[config.mk]
export PLATFORM = ihp-sg13g2
export DESIGN_NAME = p_clk_div_multi
export DESIGN_NICKNAME = d
export VERILOG_FILES = /design/src/rtl/p_clk_div_pkg.sv /design/src/rtl/p_clk_div_ch.sv /design/src/rtl/p_clk_div_multi.sv
export SDC_FILE = /design/constraint.sdc
export NUM_CORES = 1
export LEC_CHECK = 0
export BUFFER_PORTS_ARGS = -buffer_cell sg13g2_buf_2
export CAP_MARGIN = 40
export CORE_AREA = 22 22 271 150
export DETAILED_ROUTE_END_ITERATION = 10
export DIE_AREA = 0 0 293 172
export PLACE_DENSITY = 0.74
export SLEW_MARGIN = 5
export SYNTH_ARGS = -nofsm -noshare
export SYNTH_HDL_FRONTEND = slang
export SYNTH_SLANG_ARGS = --single-unit
[constraint.sdc]
create_clock -name i_clk -period 2.6 [get_ports i_clk]
set_clock_uncertainty 0.1 [all_clocks]
set_input_delay 0.13 -clock i_clk [delete_from_list [all_inputs] [get_ports i_clk]]
set_output_delay 0.13 -clock i_clk [all_outputs]
set_load 0.02 [all_outputs]
[src/rtl/p_clk_div_pkg.sv]
// Shared constants and helpers for the multi-channel clock divider.
package p_clk_div_pkg;

    // Divisors below this value stop a channel.
    localparam int unsigned DIV_MIN = 2;

    // Edge cause for a channel, in rising priority (reset sits above all of these).
    typedef enum logic [1:0] {
        EvCount    = 2'd0,
        EvBoundary = 2'd1,
        EvSync     = 2'd2
    } ev_e;

    // First phase count of the high half: D - floor(D/2). The caller truncates
    // the result to its counter width.
    function automatic logic [31:0] high_start(input logic [31:0] d);
        return d - (d >> 1);
    endfunction

endpackage

[src/rtl/p_clk_div_ch.sv]
// One divider channel: phase counter, active divisor, shadow divisor and pending flag.
module p_clk_div_ch
    import p_clk_div_pkg::*;
#(
    parameter int unsigned CNT_WIDTH   = 8,
    parameter int unsigned DEFAULT_DIV = 12
) (
    input  logic                 i_clk,
    input  logic                 i_reset,
    input  logic                 i_sync,
    input  logic                 i_load,
    input  logic [CNT_WIDTH-1:0] i_div,
    output logic                 o_div_clk,
    output logic                 o_tick,
    output logic                 o_pending
);

    logic [CNT_WIDTH-1:0] cnt_q, cnt_d;
    logic [CNT_WIDTH-1:0] act_q, act_d;
    logic [CNT_WIDTH-1:0] shadow_q, shadow_d;
    logic                 pending_q, pending_d;
    logic                 div_clk_q, div_clk_d;
    logic                 tick_q, tick_d;
    logic                 stopped;
    logic                 at_last;
    logic                 stopped_d;
    logic [CNT_WIDTH-1:0] hi_start_d;
    ev_e                  ev;

    assign stopped = act_q < CNT_WIDTH'(DIV_MIN);
    assign at_last = !stopped && (cnt_q == act_q - CNT_WIDTH'(1));

    // Select the highest-priority event for this edge.
    always_comb begin
        ev = EvCount;
        if (i_sync) begin
            ev = EvSync;
        end else if (at_last || (stopped && pending_q)) begin
            ev = EvBoundary;
        end
    end

    // Next-state for counter and divisor bookkeeping; a load on an application edge bypasses
    // the shadow register.
    always_comb begin
        cnt_d     = stopped ? '0 : cnt_q + CNT_WIDTH'(1);
        act_d     = act_q;
        shadow_d  = shadow_q;
        pending_d = pending_q;
        unique case (ev)
            EvSync, EvBoundary: begin
                cnt_d     = '0;
                pending_d = 1'b0;
                if (i_load) begin
                    act_d = i_div;
                end else if (pending_q) begin
                    act_d = shadow_q;
                end
            end
            default: begin
                if (i_load) begin
                    shadow_d  = i_div;
                    pending_d = 1'b1;
                end
            end
        endcase
    end

    // Outputs are decoded from the next counter/divisor so they register in step with cnt.
    always_comb begin
        stopped_d  = act_d < CNT_WIDTH'(DIV_MIN);
        hi_start_d = CNT_WIDTH'(high_start(32'(act_d)));
        div_clk_d  = !stopped_d && (cnt_d >= hi_start_d);
        tick_d     = !stopped_d && (cnt_d == act_d - CNT_WIDTH'(1));
    end

    // State registers with asynchronous reset to the default divisor.
    always_ff @(posedge i_clk or posedge i_reset) begin
        if (i_reset) begin
            cnt_q     <= '0;
            act_q     <= CNT_WIDTH'(DEFAULT_DIV);
            shadow_q  <= '0;
            pending_q <= 1'b0;
            div_clk_q <= 1'b0;
            tick_q    <= 1'b0;
        end else begin
            cnt_q     <= cnt_d;
            act_q     <= act_d;
            shadow_q  <= shadow_d;
            pending_q <= pending_d;
            div_clk_q <= div_clk_d;
            tick_q    <= tick_d;
        end
    end

    assign o_div_clk = div_clk_q;
    assign o_tick    = tick_q;
    assign o_pending = pending_q;

endmodule

[src/rtl/p_clk_div_multi.sv]
// Multi-channel programmable clock divider: NUM_CH independent channels sharing a sync.
module p_clk_div_multi
    import p_clk_div_pkg::*;
#(
    parameter int unsigned NUM_CH      = 4,
    parameter int unsigned CNT_WIDTH   = 8,
    parameter int unsigned DEFAULT_DIV = 12
) (
    input  logic                        i_clk,
    input  logic                        i_reset,
    input  logic                        i_sync,
    input  logic [NUM_CH-1:0]           i_load,
    input  logic [NUM_CH*CNT_WIDTH-1:0] i_div,
    output logic [NUM_CH-1:0]           o_div_clk,
    output logic [NUM_CH-1:0]           o_tick,
    output logic [NUM_CH-1:0]           o_pending
);

    // One channel per divisor slice.
    for (genvar k = 0; k < NUM_CH; k++) begin : g_ch
        p_clk_div_ch #(
            .CNT_WIDTH  (CNT_WIDTH),
            .DEFAULT_DIV(DEFAULT_DIV)
        ) u_ch (
            .i_clk    (i_clk),
            .i_reset  (i_reset),
            .i_sync   (i_sync),
            .i_load   (i_load[k]),
            .i_div    (i_div[k*CNT_WIDTH +: CNT_WIDTH]),
            .o_div_clk(o_div_clk[k]),
            .o_tick   (o_tick[k]),
            .o_pending(o_pending[k])
        );
    end

endmodule

==> results of run 1 <==
## state kept, by name, indices dropped and copies added (netlist names)
| name | cells |
|---|---|
| g_ch.u_ch.act_q | 32 |
| g_ch.u_ch.shadow_q | 32 |
| g_ch.u_ch.o_div_clk | 4 |
| g_ch.u_ch.o_pending | 4 |
| g_ch.u_ch.cnt_q | 32 |
| g_ch.u_ch.o_tick | 4 |
## metrics by stage
| stage | setup WS (ns) | total power [uW] |
|---|---|---|
| 3_3_place_gp | 0.0945 | 3570 |
| 3_5_place_dp | -0.00250 | 3600 |
| 2_1_floorplan | 0.220 | 3380 |
| 4_1_cts | 0.00322 | 5060 |
| 6_report | -0.0655 | 5140 |
| 5_1_grt | -0.197 | 5320 |
## worst reg2reg max path, stage by stage, from the launching register on
cell and delay [ns]:
dfrbpq_1 0.27, nand2_1 0.15, nor2b_2 0.08, nand3_1 0.09, a221oi_1 0.20, a221oi_1 0.13, buf_2 0.14, buf_1 0.08
o21ai_1 0.15, nand4_1 0.28, nor2_1 0.23, nor4_2 0.09, a221oi_1 0.20, a21oi_1 0.13, nor3_2 0.11, a21oi_1 0.05
nand2b_1 0.08
## repair_timing
action | 4_1_cts | 5_1_grt
setup buffers | 0 | 35
endpoints found under the hold margin | 33 | 0
hold buffers | 33 | 0
setup endpoints to repair | 1 | 8
pin swaps | 0 | 38
gates resized for setup | 1 | 38
## area by class of cell
| class | count | area share (%) |
|---|---|---|
| repair buffers | 189 | 11.8 |
| clock inverters | 4 | 0.138 |
| multi-input cells | 693 | 47.3 |
| clock buffers | 17 | 4.74 |
| flip-flops and latches | 108 | 33.6 |
| inverters | 71 | 2.44 |
## cell families after synthesis
| logic type | count (synthesis) | synth area share, % |
|---|---|---|
| AOI/OAI and AO/OA | 193 | 14.3 |
| xor gates and xnor gates | 87 | 9.14 |
| DFF | 108 | 38.3 |
| and+or+nand+nor | 366 | 23.8 |
| buffers and inverters | 163 | 8.29 |
| muxes | 47 | 6.17 |
## cells in the mapped netlist
master    count
nor4_2        1
a21o_1       14
buf_4         4
nand2_1      67
xor2_1       32
and2_1       18
a21oi_1      43
xnor2_1      55
and4_1        4
o21ai_1      70
or4_1         5
a221oi_1     12
nor2b_2       1
nand3b_1      6
or3_1         9
inv_1        71
buf_8         2
nand4_1      11
a22oi_1      50
nor4_1       10
a21oi_2       4
nor2b_1      23
nor2_1       71
nor2_2        3
nand2_2       2
and3_2        1
nor3_1       38
or2_1        26
buf_1        70
nor3_2        4
mux2_1       47
dfrbpq_1    108
and3_1        5
nand3_1      28
buf_2        16
nand2b_1     33
## power groups by stage
stage / Combinational, uW / Clock [uW] / Sequential, uW
after floorplan: 815 / 0 / 2560
after detailed placement: 984 / 0 / 2620
after global routing: 1210 / 1480 / 2630
after CTS: 1020 / 1430 / 2600
final: 1100 / 1420 / 2610
after global placement: 958 / 0 / 2620
## how the worst max path moves through the flow
stage / endpoint / slack, ns / depth (start not counted)
after global routing: g_ch[0].u_ch.o_div_clk / -0.20 / 17
final: g_ch[0].u_ch.o_div_clk / -0.07 / 16
after global placement: g_ch[3].u_ch.o_div_clk / 0.09 / 14
after detailed placement: g_ch[2].u_ch.o_div_clk / -0.002 / 14
after floorplan: g_ch[2].u_ch.o_div_clk / 0.22 / 17
after CTS: g_ch[0].u_ch.o_div_clk / 0.003 / 17
## routing by layer
layer | global-route usage (%) | wire [um]
Metal2 | 15.8 | 13400
Metal3 | 14.4 | 15200
Metal4 | 0.0796 | 743
Metal5 | 0 | 10
==> metrics.csv, run 1 <==
metric,value,unit
Hold Path End,g_ch[0].u_ch.o_pending,
Area contributors post-synth,"dfrbpq_1 38%, mux2_1 6.2%, xnor2_1 5.8%, o21ai_1 4.6%, a22oi_1 3.9%",
first-pass GRT wire length,45.1,mm
final worst-path cycle share,103,%
CP max stage delay,0.28,ns
Mapped Cells,964,
max-fanout violation count,1,
Port Buf Inserts,50,
area of the multi-input gates,0.00748,mm2
Detailed Route Iter0 Violations,448,
post-synth top area cell,dfrbpq_1,
ant diodes,0,
"commonest non-fill, non-tap cell in the layout",dfrbpq_1,
worst r2r dst,g_ch[0].u_ch.o_div_clk,
Die Footprint,0.0504,mm2
drt pass-1 iters,4,
DRC,0,
Clock Path Buffers,2,
post-synth top area share,38.3,%
Initial Util,44.6,%
worst hold path startpoint,i_sync,
most frequent cells in the layout,"99 x dfrbpq_1, 83 x buf_1, 75 x inv_1, 70 x o21ai_1, 69 x nor2_1",
hold_ws,0.0531,ns
critical path startpoint,g_ch[0].u_ch.act_q[2],
# setup viols final,1,
clk root buf,buf_8,
Hold Crit Class,input pin to register,
CP arrival,2.74,ns
Final Hold Viols,0,
"Avg Cell Area, Syn",14.3,um2
Pwr Density,325,mW/mm2
placed cells,993,
row cnt,33,
Total GRT Usage,7.54,%
Worst EP required,2.68,ns
Post-Layout Inst Area,0.0158,mm2
Comb pwr share,21.5,%
Leakage,1.04,uW
well tap count,0,
post-route ant nets,0,
FILL cells,1774,
violated checks,"max-fanout violations, negative setup slack",
detailed placer's ending HPWL,22.9,mm
r2r setup slk,-0.07,ns
clk slew on worst S/H paths,0.03,ns
# Max-Cap Violations,0,
Sequential cell area,0.00531,mm2
fin crit period,2.67,ns
number of global-route vias before repair,7125,
clock network power share,27.6,%
Syn. warnings,1,
core area,0.0310,mm2
clock sink total,108,
GPL Wtd Cong,0.505,
final wirelength,29.4,mm
Wirelength per Cell,27.2,um
Max transition margin,82.6,%
"Core Util, Final",51.0,%
Yosys cell types,36,
Peak VDD IR,5.69,mV
Layout area overhead,14.4,%
DR vias,6948,
Die Span Y,172,um
CP Class,register to register,
Int Pwr,3910,uW
Ports,51,
Post-Place Cell Area,0.0141,mm2
Final Max Slew Viols,0,
slowest CP cell,nand4_1,
cell mode on critical path,a221oi_1,
Final nets,1119,
register area share after synthesis,38.3,%
worst r2r src,g_ch[0].u_ch.act_q[2],
Crit Path Max Fanout,7,
endpoint class of the critical path,register,
"delay-heaviest family, CP",simple AND/OR/NAND/NOR gates,
Slew @ Worst Pin,0.437,ns
H-tree depth,4,
crit-path cells,nand2_1 > nor2b_2 > nand3_1 > a221oi_1 > a221oi_1 > buf_2 > buf_1 > o21ai_1 > nand4_1 > nor2_1 > nor4_2 > a221oi_1 > a21oi_1 > nor3_2 > a21oi_1 > nand2b_1,
worst hold stages,3,
setup ws final,-0.0655,ns
post-synthesis register bit count,108,
synthesized area,0.0138,mm2
GR Overflow Total,0,
CTS tree,built,
startpoint types,register,
pin count of the biggest net entering global routing,17,
Mapped Nets,1003,
CTS buffer count,17,
DR vias/cell,6.42,
chip width,293,um
setup TNS,-0.0655,ns
Sw Ratio,23.8,%
share of post-route cells with drive strength above 1,12.5,%
R2R depth,16,
Post-Layout Cell Count,1082,
Clock Latency Late Sink,0.30,ns
worst path bufs/invs,2,
sw power,1220,uW
sequential share of power,50.9,%
RSZ-0062 raised after global routing,yes,
initial antenna violation count,0,
Max Clk Rate,375,MHz
status,"finished, violations left",
Power figures use the tool's default switching activity.
==> run 2, diff against run 1 <==
ABC_AREA = 1   (was default)
CORE_AREA = 22 22 283 156   (was 22 22 271 150)
DIE_AREA = 0 0 305 178   (was 0 0 293 172)
PLACE_DENSITY = 0.73   (was 0.74)
==> run 2 against run 1 <==
  * The flow finishes with violations (max-fanout violations)
  * Sequential power is 3% lower
  * Worst setup slack better by 0.15 ns
  * Die area is 7.7% higher
  * Cell area is 12% higher
  * Non-clock buffer count is 56 higher
  * Global-route usage is 0.26 points higher
  * Critical endpoint is now g_ch[0].u_ch.o_tick
  * Highest routed layer unchanged
==> metrics.csv, run 2 <==
metric,value,unit,change
Detailed Route Iter0 Violations,298,,-33%
Final Hold Viols,0,,unchanged
"commonest non-fill, non-tap cell in the layout",nand2_1,,
top flop regs,"g_ch.u_ch.act_q (32), g_ch.u_ch.cnt_q (32), g_ch.u_ch.shadow_q (32)",,
DR vias,8043,,+16%
first-pass GRT wire length,50.6,mm,+12%
"Avg Cell Area, Syn",12.5,um2,-13%
final worst-path cycle share,96.7,%,-5.8 points
Syn. warnings,1,,unchanged
well tap count,0,,unchanged
Leakage,1.14,uW,+9.5%
CP arrival,2.59,ns,-0.15 ns
Die Footprint,0.0543,mm2,+7.7%
# Max-Cap Violations,0,,unchanged
endpoint class of the critical path,register,,
Die Span Y,178,um,+3.5%
slowest CP cell,dfrbpq_1,,
row cnt,35,,+6.1%
CP Class,register to register,,
"Top FF cell, synth",dfrbpq_1,,
CTS buffer count,17,,unchanged
initial antenna violation count,0,,unchanged
FILL cells,2042,,+15%
Layout area overhead,17.1,%,
post-synthesis register bit count,108,,unchanged
GPL Wtd Cong,0.510,,+0.85%
post-synth top area share,35.0,%,-3.3 points
crit-path cells,buf_1 > nor2_1 > nand2_1 > nor2_1 > nor2b_1 > nand2_1 > nor2_1 > nand3_1 > nor2b_1 > nand3_1 > nand2_2 > buf_8 > buf_1 > nand2_1 > o21ai_1 > buf_2 > nand2_2 > nor2_2 > nand2_2 > xnor2_1 > a221oi_1 > nand3_1 > nor2b_1,,
GR Overflow Total,0,,unchanged
Clock Path Buffers,2,,unchanged
H-tree depth,4,,unchanged
Crit Path Max Fanout,7,,unchanged
DR vias/cell,5.68,,-11%
core area,0.0345,mm2,+11%
register area share after synthesis,35.0,%,-3.3 points
Hold Path End,g_ch[0].u_ch.o_pending,,
chip width,305,um,+4.1%
pin count of the biggest net entering global routing,17,,unchanged
Final Max Slew Viols,0,,unchanged
r2r setup slk,0.09,ns,+0.15 ns
worst hold stages,3,,unchanged
Slew @ Worst Pin,0.576,ns,+0.140 ns
clk slew on worst S/H paths,0.03,ns,about the same
Total GRT Usage,7.80,%,+0.26 points
"delay-heaviest family, CP",simple AND/OR/NAND/NOR gates,,
Hold Crit Class,input pin to register,,
worst hold path startpoint,i_load[0],,
Area contributors post-synth,"dfrbpq_1 35%, nand2_1 14%, xnor2_1 6.9%, nor2_1 6.1%, o21ai_1 6.0%",,
setup TNS,0,ns,+0.0655 ns
fin crit period,2.51,ns,-0.151 ns
CTS tree,built,,
Port Buf Inserts,50,,unchanged
share of post-route cells with drive strength above 1,13.2,%,+0.74 points
CP max stage delay,0.18,ns,-0.10 ns
worst path bufs/invs,4,,+2
number of global-route vias before repair,8277,,+16%
startpoint types,register,,
Mapped Nets,1252,,+25%
violated checks,max-fanout violations,,
max-fanout violation count,1,,unchanged
Ports,51,,unchanged
top-count cell post-synth,nand2_1,,
clock sink total,108,,unchanged
synthesized area,0.0151,mm2,+9.5%
Final nets,1452,,+30%
synth cell count leaders,"288 x nand2_1, 128 x inv_1, 128 x nor2_1",,
Yosys cell types,32,,-11%
post-synth top area cell,dfrbpq_1,,
Worst EP required,2.68,ns,about the same
# setup viols final,0,,-1
ant diodes,0,,unchanged
R2R depth,23,,+7
Pwr Density,288,mW/mm2,-11%
Max transition margin,77.0,%,-5.6 points
Clock Latency Late Sink,0.30,ns,about the same
Mapped Cells,1213,,+26%
clk root buf,buf_8,,
post-route ant nets,0,,unchanged
worst r2r src,g_ch[0].u_ch.act_q[4],,
worst r2r dst,g_ch[0].u_ch.o_tick,,
drt pass-1 iters,4,,unchanged
detailed placer's ending HPWL,25.4,mm,+11%
final wirelength,32.2,mm,+9.6%
DRC,0,,unchanged
"Core Util, Final",51.4,%,+0.42 points
RSZ-0062 raised after global routing,yes,,
Peak VDD IR,8.29,mV,+46%
Wirelength per Cell,22.8,um,-16%
Max Clk Rate,398,MHz,+6.0%
status,"finished, violations left",,
most frequent cells in the layout,"267 x nand2_1, 137 x buf_1, 126 x inv_1, 118 x nor2_1, 100 x o21ai_1",,
Initial Util,43.9,%,-0.67 points
[run 2: cell count changes after synthesis, moves of 17 or more]
| cell | before | now |
|---|---|---|
| nand2_1 | 67 | 288 |
| xnor2_1 | 55 | 72 |
| or2_1 | 26 | 1 |
| o21ai_1 | 70 | 100 |
| xor2_1 | 32 | 11 |
| inv_1 | 71 | 128 |
| buf_1 | 70 | 39 |
| nor2_1 | 71 | 128 |
| a22oi_1 | 50 | 1 |
| nand3_1 | 28 | 77 |
[run 2: timing repair]
item / CTS / global route
gates resized for setup: 0 / 64
endpoints found under the hold margin: 32 / 0
pin swaps: 1 / 41
setup endpoints to repair: 3 / 8
hold buffers: 32 / 0
setup buffers: 5 / 71
[run 2: area by class of cell]
type                            count  area, um2  area share (%)
Timing Repair Buffer              245       2320            13.1
Clock buffer                       17        749            4.23
Inverter                          134        751            4.24
Clock inverter                      4       21.8           0.123
Multi-Input combinational cell    907       8570            48.3
Sequential cell                   108       5310            30.0
[run 2: per-layer routing]
layer   GRT usage (%)  routed length, um  up-vias
Metal5              0                  8        -
Metal4              0                692        2
Metal1              -                  -     4297
Metal3           15.2              17000      128
Metal2           15.9              14500     3616
[run 2: cell families after synthesis]
family	after synthesis	synth area share, %
XOR/XNOR	83	7.96
buffers and inverters	198	9.38
AND/OR/NAND/NOR	641	34.1
AO/OA/AOI/OAI	145	9.00
multiplexers	38	4.56
flip-flops	108	35.0
[run 2: worst max path at each step]
| stage | startpoint | endpoint | slack (ns) | depth (start not counted) |
|---|---|---|---|---|
| 3_5_place_dp | g_ch[0].u_ch.act_q[2] | g_ch[0].u_ch.o_tick | -0.1 | 18 |
| 6_report | g_ch[0].u_ch.act_q[4] | g_ch[0].u_ch.o_tick | 0.09 | 23 |
| 4_1_cts | g_ch[1].u_ch.act_q[2] | g_ch[1].u_ch.o_div_clk | 0.005 | 23 |
| 2_1_floorplan | i_reset | g_ch[0].u_ch.act_q[0] | 0.31 | 1 |
| 3_3_place_gp | g_ch[2].u_ch.act_q[2] | g_ch[2].u_ch.o_div_clk | -0.04 | 23 |
| 5_1_grt | g_ch[0].u_ch.act_q[2] | g_ch[0].u_ch.o_tick | -0.09 | 22 |
[run 2: stage by stage]
step                hold slack [ns]  area [um2]  instances  setup slack [ns]  power (uW)
floorplan                     0.161       15100       1213             0.307        3300
global placement              0.209       15600       1286           -0.0351        3490
detailed placement            0.210       15600       1286           -0.0973        3520
CTS                          0.0192       17000       1344           0.00497        5020
global route                 0.0591       17700       1415           -0.0906        5330
finish                       0.0516       17700       1415            0.0856        5100
[run 2: worst min-delay path, stage by stage]
cell and delay (ns):
buf_2 0.10, inv_1 0.11, a21oi_1 0.08
[run 2: where the power goes]
group	internal, uW	switching, uW	total, uW
registers	2430	92.1	2520
clock network	926	521	1450
logic	488	646	1130
total	3840	1260	5100
